File: config.mk
export PLATFORM = ihp-sg13g2
export DESIGN_NAME = alu_seq
export DESIGN_NICKNAME = d
export VERILOG_FILES = /design/src/rtl/alu_seq.sv
export SDC_FILE = /design/constraint.sdc
export NUM_CORES = 1
export LEC_CHECK = 0
export BUFFER_PORTS_ARGS = -buffer_cell sg13g2_buf_2
export CORE_UTILIZATION = 30
export DETAILED_ROUTE_END_ITERATION = 6
export HOLD_SLACK_MARGIN = 0.02
export SKIP_LAST_GASP = 1
export SLEW_MARGIN = 20
export SYNTH_ARGS = -nofsm -noshare
export SYNTH_HDL_FRONTEND = slang
export SYNTH_SLANG_ARGS = --single-unit
File: constraint.sdc
create_clock -name clk -period 2 [get_ports clk]
set_input_delay 0.2 -clock clk [delete_from_list [all_inputs] [get_ports clk]]
set_output_delay 0.2 -clock clk [all_outputs]
set_load 0.02 [all_outputs]
File: src/rtl/alu_seq.sv
// Sequential ALU: operands are captured on start, most ops finish in one
// EXEC cycle, MUL runs as a WIDTH-cycle shift-add, and a one-cycle DONE state
// raises the done pulse before the unit returns to IDLE.
module alu_seq #(
    parameter int WIDTH = 8
) (
    input  logic             clk,
    input  logic             reset,
    input  logic             start,
    input  logic [2:0]       op,
    input  logic [WIDTH-1:0] inA,
    input  logic [WIDTH-1:0] inB,
    output logic [WIDTH-1:0] ans,
    output logic [WIDTH-1:0] ans_hi,
    output logic [1:0]       flags,
    output logic             busy,
    output logic             done
);

    localparam int SW = $clog2(WIDTH);
    localparam logic [SW-1:0] LAST_STEP = SW'(WIDTH - 1);

    localparam logic [2:0] OP_ADD = 3'b000;
    localparam logic [2:0] OP_SUB = 3'b001;
    localparam logic [2:0] OP_AND = 3'b010;
    localparam logic [2:0] OP_OR  = 3'b011;
    localparam logic [2:0] OP_MUL = 3'b100;
    localparam logic [2:0] OP_SLT = 3'b101;
    localparam logic [2:0] OP_SLL = 3'b110;
    localparam logic [2:0] OP_SRA = 3'b111;

    typedef enum logic [1:0] {
        IDLE = 2'b00,
        EXEC = 2'b01,
        DONE = 2'b10
    } stateT;

    stateT              state;
    logic [2:0]         opReg;
    logic [WIDTH-1:0]   aReg;
    logic [WIDTH-1:0]   bReg;
    logic [WIDTH-1:0]   prodHi;
    logic [WIDTH-1:0]   prodLo;
    logic [SW-1:0]      count;

    logic [SW-1:0]      shAmt;
    logic [WIDTH:0]     addSum;
    logic [WIDTH:0]     subDiff;
    logic [WIDTH:0]     mulSum;
    logic [2*WIDTH-1:0] mulNext;
    logic [WIDTH-1:0]   aluRes;
    logic               aluCarry;

    // Single-cycle datapath on the latched operands, plus one shift-add step
    // of the multiplier: prodLo starts as B and is consumed LSB first while
    // partial sums accumulate into prodHi.
    always_comb begin
        shAmt    = bReg[SW-1:0];
        addSum   = {1'b0, aReg} + {1'b0, bReg};
        subDiff  = {1'b0, aReg} - {1'b0, bReg};
        mulSum   = {1'b0, prodHi} + (prodLo[0] ? {1'b0, aReg} : {(WIDTH+1){1'b0}});
        mulNext  = {mulSum, prodLo[WIDTH-1:1]};
        aluRes   = '0;
        aluCarry = 1'b0;
        case (opReg)
            OP_ADD: begin
                aluRes   = addSum[WIDTH-1:0];
                aluCarry = addSum[WIDTH];
            end
            OP_SUB: begin
                aluRes   = subDiff[WIDTH-1:0];
                aluCarry = subDiff[WIDTH];
            end
            OP_AND: aluRes = aReg & bReg;
            OP_OR:  aluRes = aReg | bReg;
            OP_SLT: aluRes = {{(WIDTH-1){1'b0}}, ($signed(aReg) < $signed(bReg))};
            OP_SLL: aluRes = aReg << shAmt;
            OP_SRA: aluRes = $signed(aReg) >>> shAmt;
            default: aluRes = '0;
        endcase
    end

    // Control FSM with registered results; outputs change only on the write edge.
    always_ff @(posedge clk or posedge reset) begin
        if (reset) begin
            state  <= IDLE;
            opReg  <= '0;
            aReg   <= '0;
            bReg   <= '0;
            prodHi <= '0;
            prodLo <= '0;
            count  <= '0;
            ans    <= '0;
            ans_hi <= '0;
            flags  <= '0;
            busy   <= 1'b0;
            done   <= 1'b0;
        end else begin
            case (state)
                IDLE: begin
                    done <= 1'b0;
                    if (start) begin
                        opReg  <= op;
                        aReg   <= inA;
                        bReg   <= inB;
                        prodHi <= '0;
                        prodLo <= inB;
                        count  <= '0;
                        busy   <= 1'b1;
                        state  <= EXEC;
                    end
                end
                EXEC: begin
                    if (opReg == OP_MUL) begin
                        prodHi <= mulNext[2*WIDTH-1:WIDTH];
                        prodLo <= mulNext[WIDTH-1:0];
                        if (count == LAST_STEP) begin
                            ans    <= mulNext[WIDTH-1:0];
                            ans_hi <= mulNext[2*WIDTH-1:WIDTH];
                            flags  <= {(mulNext == '0), 1'b0};
                            done   <= 1'b1;
                            state  <= DONE;
                        end else begin
                            count <= count + 1'b1;
                        end
                    end else begin
                        ans    <= aluRes;
                        ans_hi <= '0;
                        flags  <= {(aluRes == '0), aluCarry};
                        done   <= 1'b1;
                        state  <= DONE;
                    end
                end
                DONE: begin
                    done  <= 1'b0;
                    busy  <= 1'b0;
                    count <= '0;
                    state <= IDLE;
                end
                default: begin
                    done  <= 1'b0;
                    busy  <= 1'b0;
                    state <= IDLE;
                end
            endcase
        end
    end

endmodule

==> qor.yml, run 1 <==
outcome:
  status: "finished, violations left"
  failed_checks: "max-fanout violations"
clock_tree:
  cts_root_buffer: "buf_8"
  cts_tree: "built"
  cts_buffers: 17
  cts.clk_slew.worst_paths_ps: 30
  numClockSinks: 60
  clock_path_buffers: 2
  cts_setup_buffers: 0
  h-tree-depth: 4
  clock_latency_ps: 290
layout:
  syn_to_final_growth_pct: 13.6
  post-route-cell-area_sq_um: 9580
  finish.utilization: 0.353
  drive_above_1_share: 0.106
  fill_cells: 1770
  layout_common_cells: "91 x o21ai_1, 84 x nand2_1, 74 x buf_1, 60 x dfrbpq_1, 47 x buf_2"
  layout.nets: 718
  layout_commonest_cell: "o21ai_1"
  antenna_cells: 0
critical_path:
  reg2reg_depth: 10
  worstPathArrival_ps: 2030
  path_class: "flip-flop to flip-flop"
  critical_path.max_fanout: 6
  cp-start-kind: "flip-flop"
  r2r_setup_slack_ps: 130
  r2r_end: "flags[1]$_DFFE_PP0P_"
  critical_path_required_ps: 2170
  reg2reg_from: "aReg[0]$_DFFE_PP0P_"
  critPathCaptureType: "flip-flop"
routing:
  drcViolationCount: 0
  viasPerCell: 6.64
  vias: 4636
  drtAntennaViolNets: 0
  drt-total-wl_microns: 19000
  first_iter_violations: 277
  drtPass1Iterations: 4
  wire_per_inst_microns: 27.1
place:
  place_hpwl_microns: 14900
  gp_congestion: 0.485
  placed_area_sq_um: 8810
  place.port_buffers: 41
floorplanning:
  start_util: 0.310
  rows: 43
  die_h_microns: 203
  coreArea_sq_um: 27200
  die_w_microns: 203
  tapCellCount: 0
  die_area_sq_um: 41100
  ios: 42
logic_synthesis:
  synthTopCellsByArea: "dfrbpq_1 35%, o21ai_1 9.8%, nand2_1 7.2%"
  ys_seq_area_frac: 0.349
  synth.net_count: 633
  synth_ff_type: "dfrbpq_1"
  synthesis.area_sq_um: 8430
  synth.distinct_cells: 38
  synth_cells: 611
  avgSynthCellArea_sq_um: 13.8
  ys_seq_elements: 60
  yosys_warnings: 1
  yosysTopAreaCell: "dfrbpq_1"
  synth_top_area_frac: 0.349
sta:
  tightest_slew_ps: 388
  slew_headroom: 0.845
  final_hold_viol_count: 0
  drv_slew: 0
  setup_violations: 0
  fin_tns_setup_ps: 0
  drv_fanout: 1
  fmax_mhz: 535
  fin_worst_skew_ps: 5.47
  rsz0062_at_grt: "false"
  timing.final.crit_share: 0.935
  layout_min_cycle_time_ps: 1870
global_routing:
  antenna_found_initial: 0
  grt_use_total: 0.0622
  gr-total-overflow: 0
  grt_max_degree: 17
  grt_first_pass_wirelength_microns: 29900
  grt_pass1_vias: 4620
power:
  worst_ir_drop_vdd_uv: 12700
  pwr_density_cell_nw_per_um2: 818
  p_total_mw: 7.84
  leakage_nw: 1150
worst_hold_path:
  hold_end: "aReg[4]$_DFFE_PP0P_"
  hp-class: "primary input to flip-flop"
  whs_path_depth: 3
  hp-start: "inA[4]"
job:
  cap_violations: 0
-- logic make-up after synthesis --
kind of cell    after synthesis  synth area share
compound gates              168             0.197
mux                          22            0.0616
simple gates                265             0.274
buf+inv                      76            0.0842
xor+xnor                     20            0.0344
flops                        60             0.349
-- repair_timing --
action,in CTS,in global routing
hold buffers,0,0
hold endpoints to repair,0,0
resized for setup,0,1
endpoints found under the setup margin,0,1
-- worst max-delay path by stage --
stage                         start              endpoint  slack, ps
3_3_place_gp   opReg[1]$_DFFE_PP0P_  flags[1]$_DFFE_PP0P_        130
2_1_floorplan   bReg[0]$_DFFE_PP0P_  flags[1]$_DFFE_PP0P_        530
6_report        aReg[0]$_DFFE_PP0P_  flags[1]$_DFFE_PP0P_        130
4_1_cts        opReg[1]$_DFFE_PP0P_  flags[1]$_DFFE_PP0P_        100
5_1_grt         aReg[0]$_DFFE_PP0P_  flags[1]$_DFFE_PP0P_         30
3_5_place_dp   opReg[1]$_DFFE_PP0P_  flags[1]$_DFFE_PP0P_        130
-- Yosys cell counts, types with 2 or more instances --
cell / number
nor2_1: 42
nor2b_1: 17
or2_1: 6
xnor2_1: 11
nor3_2: 2
nand3_1: 29
nand2_1: 84
mux2_1: 16
a21oi_1: 34
a22oi_1: 23
nand3b_1: 5
or3_1: 2
buf_1: 23
and4_1: 5
buf_8: 5
dfrbpq_1: 60
buf_2: 22
nor4_1: 6
a221oi_1: 10
buf_4: 4
nor3_1: 18
and2_1: 13
or4_1: 3
and3_1: 4
mux4_1: 6
inv_1: 19
a21o_1: 8
a21oi_2: 2
o21ai_1: 91
nand2b_1: 18
xor2_1: 9
nand4_1: 8
-- power by group --
part | switching [mW] | total [mW] | internal, mW
clock | 0.446 | 1.65 | 1.20
combinational | 2.18 | 3.63 | 1.45
sequential | 0.330 | 2.56 | 2.23
total | 2.95 | 7.84 | 4.88
-- worst max-delay path, stage by stage (launching register included) --
cell and delay, ps:
dfrbpq_1 220, buf_2 130, a22oi_1 110, or4_1 240
a22oi_1 170, a21o_1 150, o21ai_1 70, mux2_1 170
xor2_1 160, nand4_1 230, nand3_1 90
-- flip-flops by register name (all words and copies together), names as in the netlist --
signal and flops:
aReg 8, ans 8, ans_hi 8, bReg 8, prodHi 8, prodLo 8
count 3, opReg 3, flags 2, state 2, busy 1, done 1
-- area by class of cell --
cell class                      count  area [sq um]  share of cell area
Clock inverter                      4          21.8             0.00227
Clock buffer                       17           749              0.0782
Sequential cell                    60          2940               0.307
Timing Repair Buffer              121           963               0.101
Inverter                           21           123              0.0129
Multi-Input combinational cell    475          4780               0.499
-- per-stage QoR --
step,worst slack (ps),cells,hold WS [ps]
2_1_floorplan,528,611,260
3_3_place_gp,129,677,275
3_5_place_dp,128,677,275
4_1_cts,96.7,698,51.6
5_1_grt,31.6,698,50.3
6_report,131,698,64.7
-- per-layer routing --
layer | GRT usage | vias up | wire length (microns)
Metal1 | - | 2359 | -
Metal2 | 0.149 | 2144 | 9500
Metal3 | 0.103 | 129 | 8710
Metal4 | 0.00140 | 4 | 724
Metal5 | 0 | - | 12
(Power assumes the default switching activity.)
==> inputs of run 2 (changes only) <==
==> constraint.sdc (replaced) <==
create_clock -name clk -period 1.8 [get_ports clk]
set_input_delay 0.18 -clock clk [delete_from_list [all_inputs] [get_ports clk]]
set_output_delay 0.18 -clock clk [all_outputs]
set_load 0.02 [all_outputs]
==> qor.yml, run 2 (synthesis results as in run 1) <==
outcome:
  status: "finished, violations left"
  failed_checks: "max-fanout violations"
critical_path:
  worstPathArrival_ps: 1830
  cp.depth: 10
  cp_cell_sequence: "buf_4 > mux2_1 > o21ai_1 > a21oi_1 > a221oi_1 > inv_1 > nor3_1 > nand4_1 > or4_1 > nand3_1"
  reg2reg_depth: 10
  critPathMaxStageDelay_ps: 220
  critical_path.max_fanout: 8
  critPathCaptureType: "flip-flop"
  critical_path_required_ps: 1970
  path_class: "flip-flop to flip-flop"
  cp-start-kind: "flip-flop"
  critPathTopFamily: "simple AND/OR/NAND/NOR gates"
  critical_path_buf_inv_count: 2
  crit_slowest_cell: "dfrbpq_1"
sta:
  final_hold_viol_count: 0
  fin_tns_setup_ps: 0
  tightest_slew_ps: 325
  fin_worst_skew_ps: 13.8
  layout_min_cycle_time_ps: 1660
  slew_headroom: 0.870
  hold_slack_ps: 39.1
  timing.final.crit_share: 0.923
  fmax_mhz: 602
  drv_fanout: 1
  drv_slew: 0
  setup_violations: 0
routing:
  viasPerCell: 6.50
  wire_per_inst_microns: 26.9
  wl_metal4_microns: 741
  vias: 4722
  drtAntennaViolNets: 0
  drt-metal2-wl_microns: 9930
  first_iter_violations: 281
  drt-total-wl_microns: 19600
  drtPass1Iterations: 5
  drcViolationCount: 0
  wl_metal3_microns: 8920
power:
  power_frac_seq: 0.320
  worst_ir_drop_vdd_uv: 17000
  leakage_nw: 1140
  p_int_mw: 5.65
  power.switching_mw: 3.40
  p_total_mw: 9.05
  pwr_density_cell_nw_per_um2: 918
  pwr-share-comb: 0.476
  p_sw_frac: 0.376
  pwr-share-clk: 0.204
place:
  dpl.cell_count: 697
  place_hpwl_microns: 15400
  place.port_buffers: 41
  gp_congestion: 0.487
clock_tree:
  cts_root_buffer: "buf_8"
  clock_latency_ps: 300
  h-tree-depth: 4
  cts_tree: "built"
  postCtsHoldBufs: 0
  numClockSinks: 60
  cts.clk_slew.worst_paths_ps: 30
  clock_path_buffers: 2
  cts_buffers: 17
floorplanning:
  die_h_microns: 203
  tapCellCount: 0
  rows: 43
  ios: 42
  die_area_sq_um: 41100
  coreArea_sq_um: 27200
  start_util: 0.310
  die_w_microns: 203
worst_hold_path:
  hp-class: "primary input to flip-flop"
  whs_path_depth: 3
layout:
  drive_above_1_share: 0.128
  fin_cells: 727
  antenna_cells: 0
  layout_common_cells: "92 x buf_1, 91 x o21ai_1, 84 x nand2_1, 54 x buf_2, 53 x dfrbpq_1"
  fill_cells: 1738
  layout.nets: 747
  layout_commonest_cell: "buf_1"
  syn_to_final_growth_pct: 16.9
global_routing:
  grt_first_pass_wirelength_microns: 30600
  gr-total-overflow: 0
  grt_max_degree: 17
  grt_pass1_vias: 4706
  grt_use_total: 0.0637
  antenna_found_initial: 0
job:
  cap_violations: 0
-- run 2: changes by cell type in the layout (fill, tap and decap cells not counted), sizes merged --
cell	before	now
buf	138	167
-- run 2: area by class of cell --
| class | instances | area, sq um | share of cell area |
|---|---|---|---|
| Clock buffer | 17 | 749 | 0.0760 |
| Clock inverter | 4 | 21.8 | 0.00221 |
| Sequential cell | 60 | 2950 | 0.299 |
| Multi-Input combinational cell | 475 | 4790 | 0.486 |
| Timing Repair Buffer | 150 | 1220 | 0.124 |
| Inverter | 21 | 123 | 0.0125 |
-- run 2: worst paths after layout --
kind | endpoint | from | slack, ps
worst min register to register | ans[1]$_DFFE_PP0P_ | ans[1]$_DFFE_PP0P_ | 290
worst max register to register | flags[1]$_DFFE_PP0P_ | bReg[0]$_DFFE_PP0P_ | 140
max in group asynchronous | prodLo[3]$_DFFE_PP0P_ | reset | 1090
worst min-delay path | opReg[1]$_DFFE_PP0P_ | op[1] | 40
worst max-delay path | flags[1]$_DFFE_PP0P_ | bReg[0]$_DFFE_PP0P_ | 140
min in group asynchronous | aReg[1]$_DFFE_PP0P_ | reset | 240
-- run 2: power by group through the flow --
| stage | Clock (mW) | Combinational [mW] | Sequential, mW |
|---|---|---|---|
| finish | 1.84 | 4.31 | 2.89 |
| global route | 1.91 | 4.74 | 2.96 |
| CTS | 1.86 | 4.19 | 2.88 |
| detailed placement | 0 | 4.14 | 2.89 |
| global placement | 0 | 4.15 | 2.88 |
| floorplan | 0 | 3.24 | 2.70 |
-- run 2: routing by layer --
layer,up-vias,share of wire,global-route usage
Metal1,2429,-,-
Metal3,133,0.46,0.103
Metal4,0,0.038,0.00129
Metal5,-,0,0
Metal2,2160,0.51,0.156
-- run 2: stage by stage --
stage | area, sq um | setup WS (ps) | util
3_3_place_gp | 8990 | 23.2 | 0.331
6_report | 9860 | 139 | 0.363
2_1_floorplan | 8430 | 328 | -
3_5_place_dp | 8990 | -23.0 | 0.331
5_1_grt | 9860 | -4.22 | 0.363
4_1_cts | 9770 | 30.5 | 0.360
-- run 2: repair_timing --
action | CTS | global route
setup buffers | 1 | 8
pin swaps | 1 | 4
gates resized for setup | 1 | 12
endpoints found under the setup margin | 1 | 2
-- run 2: tightest hold or removal path: cells and delay by family --
kind            cells  cell delay (ps)
simple gates        1               30
buf+inv             1               60
compound gates      1               40
==> inputs of run 3 (changes only) <==
--- a/config.mk
+++ b/config.mk
@@ -5,6 +5,7 @@
 export SDC_FILE = /design/constraint.sdc
 export NUM_CORES = 1
 export LEC_CHECK = 0
+export ABC_AREA = 1
 export BUFFER_PORTS_ARGS = -buffer_cell sg13g2_buf_2
 export CORE_UTILIZATION = 30
 export DETAILED_ROUTE_END_ITERATION = 6
==> qor.yml, run 3 <==
place:
  gp_congestion: 0.473
  place_hpwl_microns: 13000
  preCtsSetupSlack_ps: 158
  place.port_buffers: 41
logic_synthesis:
  synthTopCellsByArea: "dfrbpq_1 39%, nand2_1 11%, o21ai_1 7.3%"
  synth.most_common_cell: "nand2_1"
  synth.net_count: 597
  avgSynthCellArea_sq_um: 13.0
  ys_seq_elements: 60
  synth_common_cells: "111 x nand2_1, 72 x inv_1, 60 x dfrbpq_1, 60 x o21ai_1, 52 x a21oi_1"
  ys_seq_area_frac: 0.393
  yosys_warnings: 1
  synth_cells: 575
  yosysTopAreaCell: "dfrbpq_1"
  synth_top_area_frac: 0.393
  synth_ff_type: "dfrbpq_1"
  synthesis.area_sq_um: 7490
  synth.distinct_cells: 33
worst_hold_path:
  hold_end: "opReg[2]$_DFFE_PP0P_"
  hp-start: "op[2]"
  whs_path_depth: 3
  hp-class: "primary input to flip-flop"
floorplanning:
  ios: 42
  rows: 41
  die_w_microns: 193
  tapCellCount: 0
  coreArea_sq_um: 24400
  die_area_sq_um: 37200
  die_h_microns: 193
  start_util: 0.307
routing:
  vias: 4008
  drt-total-wl_microns: 16100
  drtPass1Iterations: 4
  viasPerCell: 6.10
  wire_per_inst_microns: 24.5
  drcViolationCount: 0
  drtAntennaViolNets: 0
  first_iter_violations: 260
critical_path:
  critical_path_required_ps: 1950
  cp-start-kind: "flip-flop"
  r2r_end: "ans[7]$_DFFE_PP0P_"
  crit_slowest_cell: "dfrbpq_1"
  r2r_setup_slack_ps: 190
  path_class: "flip-flop to flip-flop"
  worstPathArrival_ps: 1760
  crit_top_cell: "nand2_2"
  critical_path.max_fanout: 5
  critPathCaptureType: "flip-flop"
  cp_cell_sequence: "xnor2_1 > nand2_2 > nand3_1 > nand3_1 > nand3_1 > nand3_1 > nand2_2 > nand2_2 > nand2_1 > nand2_2 > nand2_1 > nand2_2 > nor2b_2 > o21ai_1"
  critPathMaxStageDelay_ps: 250
  reg2reg_from: "bReg[1]$_DFFE_PP0P_"
  reg2reg_depth: 14
power:
  pwr_density_cell_nw_per_um2: 891
  worst_ir_drop_vdd_uv: 10900
  leakage_nw: 1030
clock_tree:
  postCtsHoldBufs: 0
  cts.clk_slew.worst_paths_ps: 30
  h-tree-depth: 4
  cts_root_buffer: "buf_8"
  clock_path_buffers: 2
  numClockSinks: 60
  cts_tree: "built"
  cts_buffers: 17
  clock_latency_ps: 290
global_routing:
  gr-total-overflow: 0
  antenna_found_initial: 0
  grt_first_pass_wirelength_microns: 25700
  grt_use_total: 0.0609
  grt_pass1_vias: 4013
  grt_max_degree: 17
sta:
  fmax_mhz: 620
  setup_violations: 0
  drv_fanout: 1
  slew_headroom: 0.839
  final_hold_viol_count: 0
  hold_slack_ps: 68.9
  timing.final.crit_share: 0.896
  setup_ws_ps: 188
  tightest_slew_ps: 403
  layout_min_cycle_time_ps: 1610
  fin_worst_skew_ps: 4.41
  drv_slew: 0
outcome:
  failed_checks: "max-fanout violations"
  status: "finished, violations left"
layout:
  finish.utilization: 0.351
  syn_to_final_growth_pct: 14.3
  antenna_cells: 0
  layout_common_cells: "111 x nand2_1, 76 x inv_1, 60 x o21ai_1, 59 x dfrbpq_1, 52 x a21oi_1"
  drive_above_1_share: 0.146
  layout.nets: 677
  layout_commonest_cell: "nand2_1"
job:
  cap_violations: 0
run 3: repair_timing:
action / CTS / global route
setup endpoints to repair: 0 / 7
setup buffers: 0 / 2
gates resized for setup: 0 / 5
run 3: logic make-up after synthesis:
| kind of cell | share of synthesized area |
|---|---|
| AO/OA/AOI/OAI | 0.171 |
| buffers and inverters | 0.123 |
| AND/OR/NAND/NOR | 0.282 |
| multiplexers | 0.00485 |
| flip-flops | 0.393 |
| XOR/XNOR | 0.0271 |
run 3: worst max-delay path by stage:
stage / start / endpoint / slack [ps] / depth (start not counted)
3_5_place_dp: prodLo[0]$_DFFE_PP0P_ / flags[1]$_DFFE_PP0P_ / 160 / 14
2_1_floorplan: reset / aReg[0]$_DFFE_PP0P_ / 360 / 1
6_report: bReg[1]$_DFFE_PP0P_ / ans[7]$_DFFE_PP0P_ / 190 / 14
4_1_cts: prodLo[0]$_DFFE_PP0P_ / flags[1]$_DFFE_PP0P_ / 150 / 14
3_3_place_gp: prodLo[0]$_DFFE_PP0P_ / flags[1]$_DFFE_PP0P_ / 180 / 15
5_1_grt: prodLo[0]$_DFFE_PP0P_ / ans_hi[7]$_DFFE_PP0P_ / -0.3 / 16
run 3: cell type report:
class                   instances  area (sq um)
clock inverters                 4          21.8
inverters                      78           439
fillers                      1610         15800
repair buffers                 93           771
flip-flops and latches         60          2940
clock buffers                  17           749
multi-input cells             405          3640
run 3: metrics by stage:
step,cells,power [mW],TNS [ps],instance area [sq um]
after floorplan,575,5.16,0,7490
after global placement,634,5.74,0,7750
after detailed placement,634,5.73,0,7750
after CTS,655,7.62,0,8520
after global routing,657,8.16,-0.306,8560
final,657,7.63,0,8560
run 3: routing by layer:
metal   global-route usage  share of wire  up-vias  wire [microns]
Metal2               0.150           0.50     1802            7990
Metal5                   0              0        -               0
Metal3              0.0990           0.46      122            7380
Metal4                   0          0.044        0             710
Metal1                   -              -     2084               -
run 3: power breakdown:
| part | switching [mW] | total (mW) | internal (mW) |
|---|---|---|---|
| clock network | 0.512 | 1.85 | 1.33 |
| registers | 0.313 | 2.75 | 2.44 |
| logic | 1.95 | 3.03 | 1.08 |
| total | 2.78 | 7.63 | 4.85 |
run 3: worst max-delay path: cells and delay by family (launching register included):
family | cells | cell delay [ps]
and+or+nand+nor | 12 | 970
xor gates and xnor gates | 1 | 140
DFF | 1 | 250
AOI/OAI and AO/OA | 1 | 110
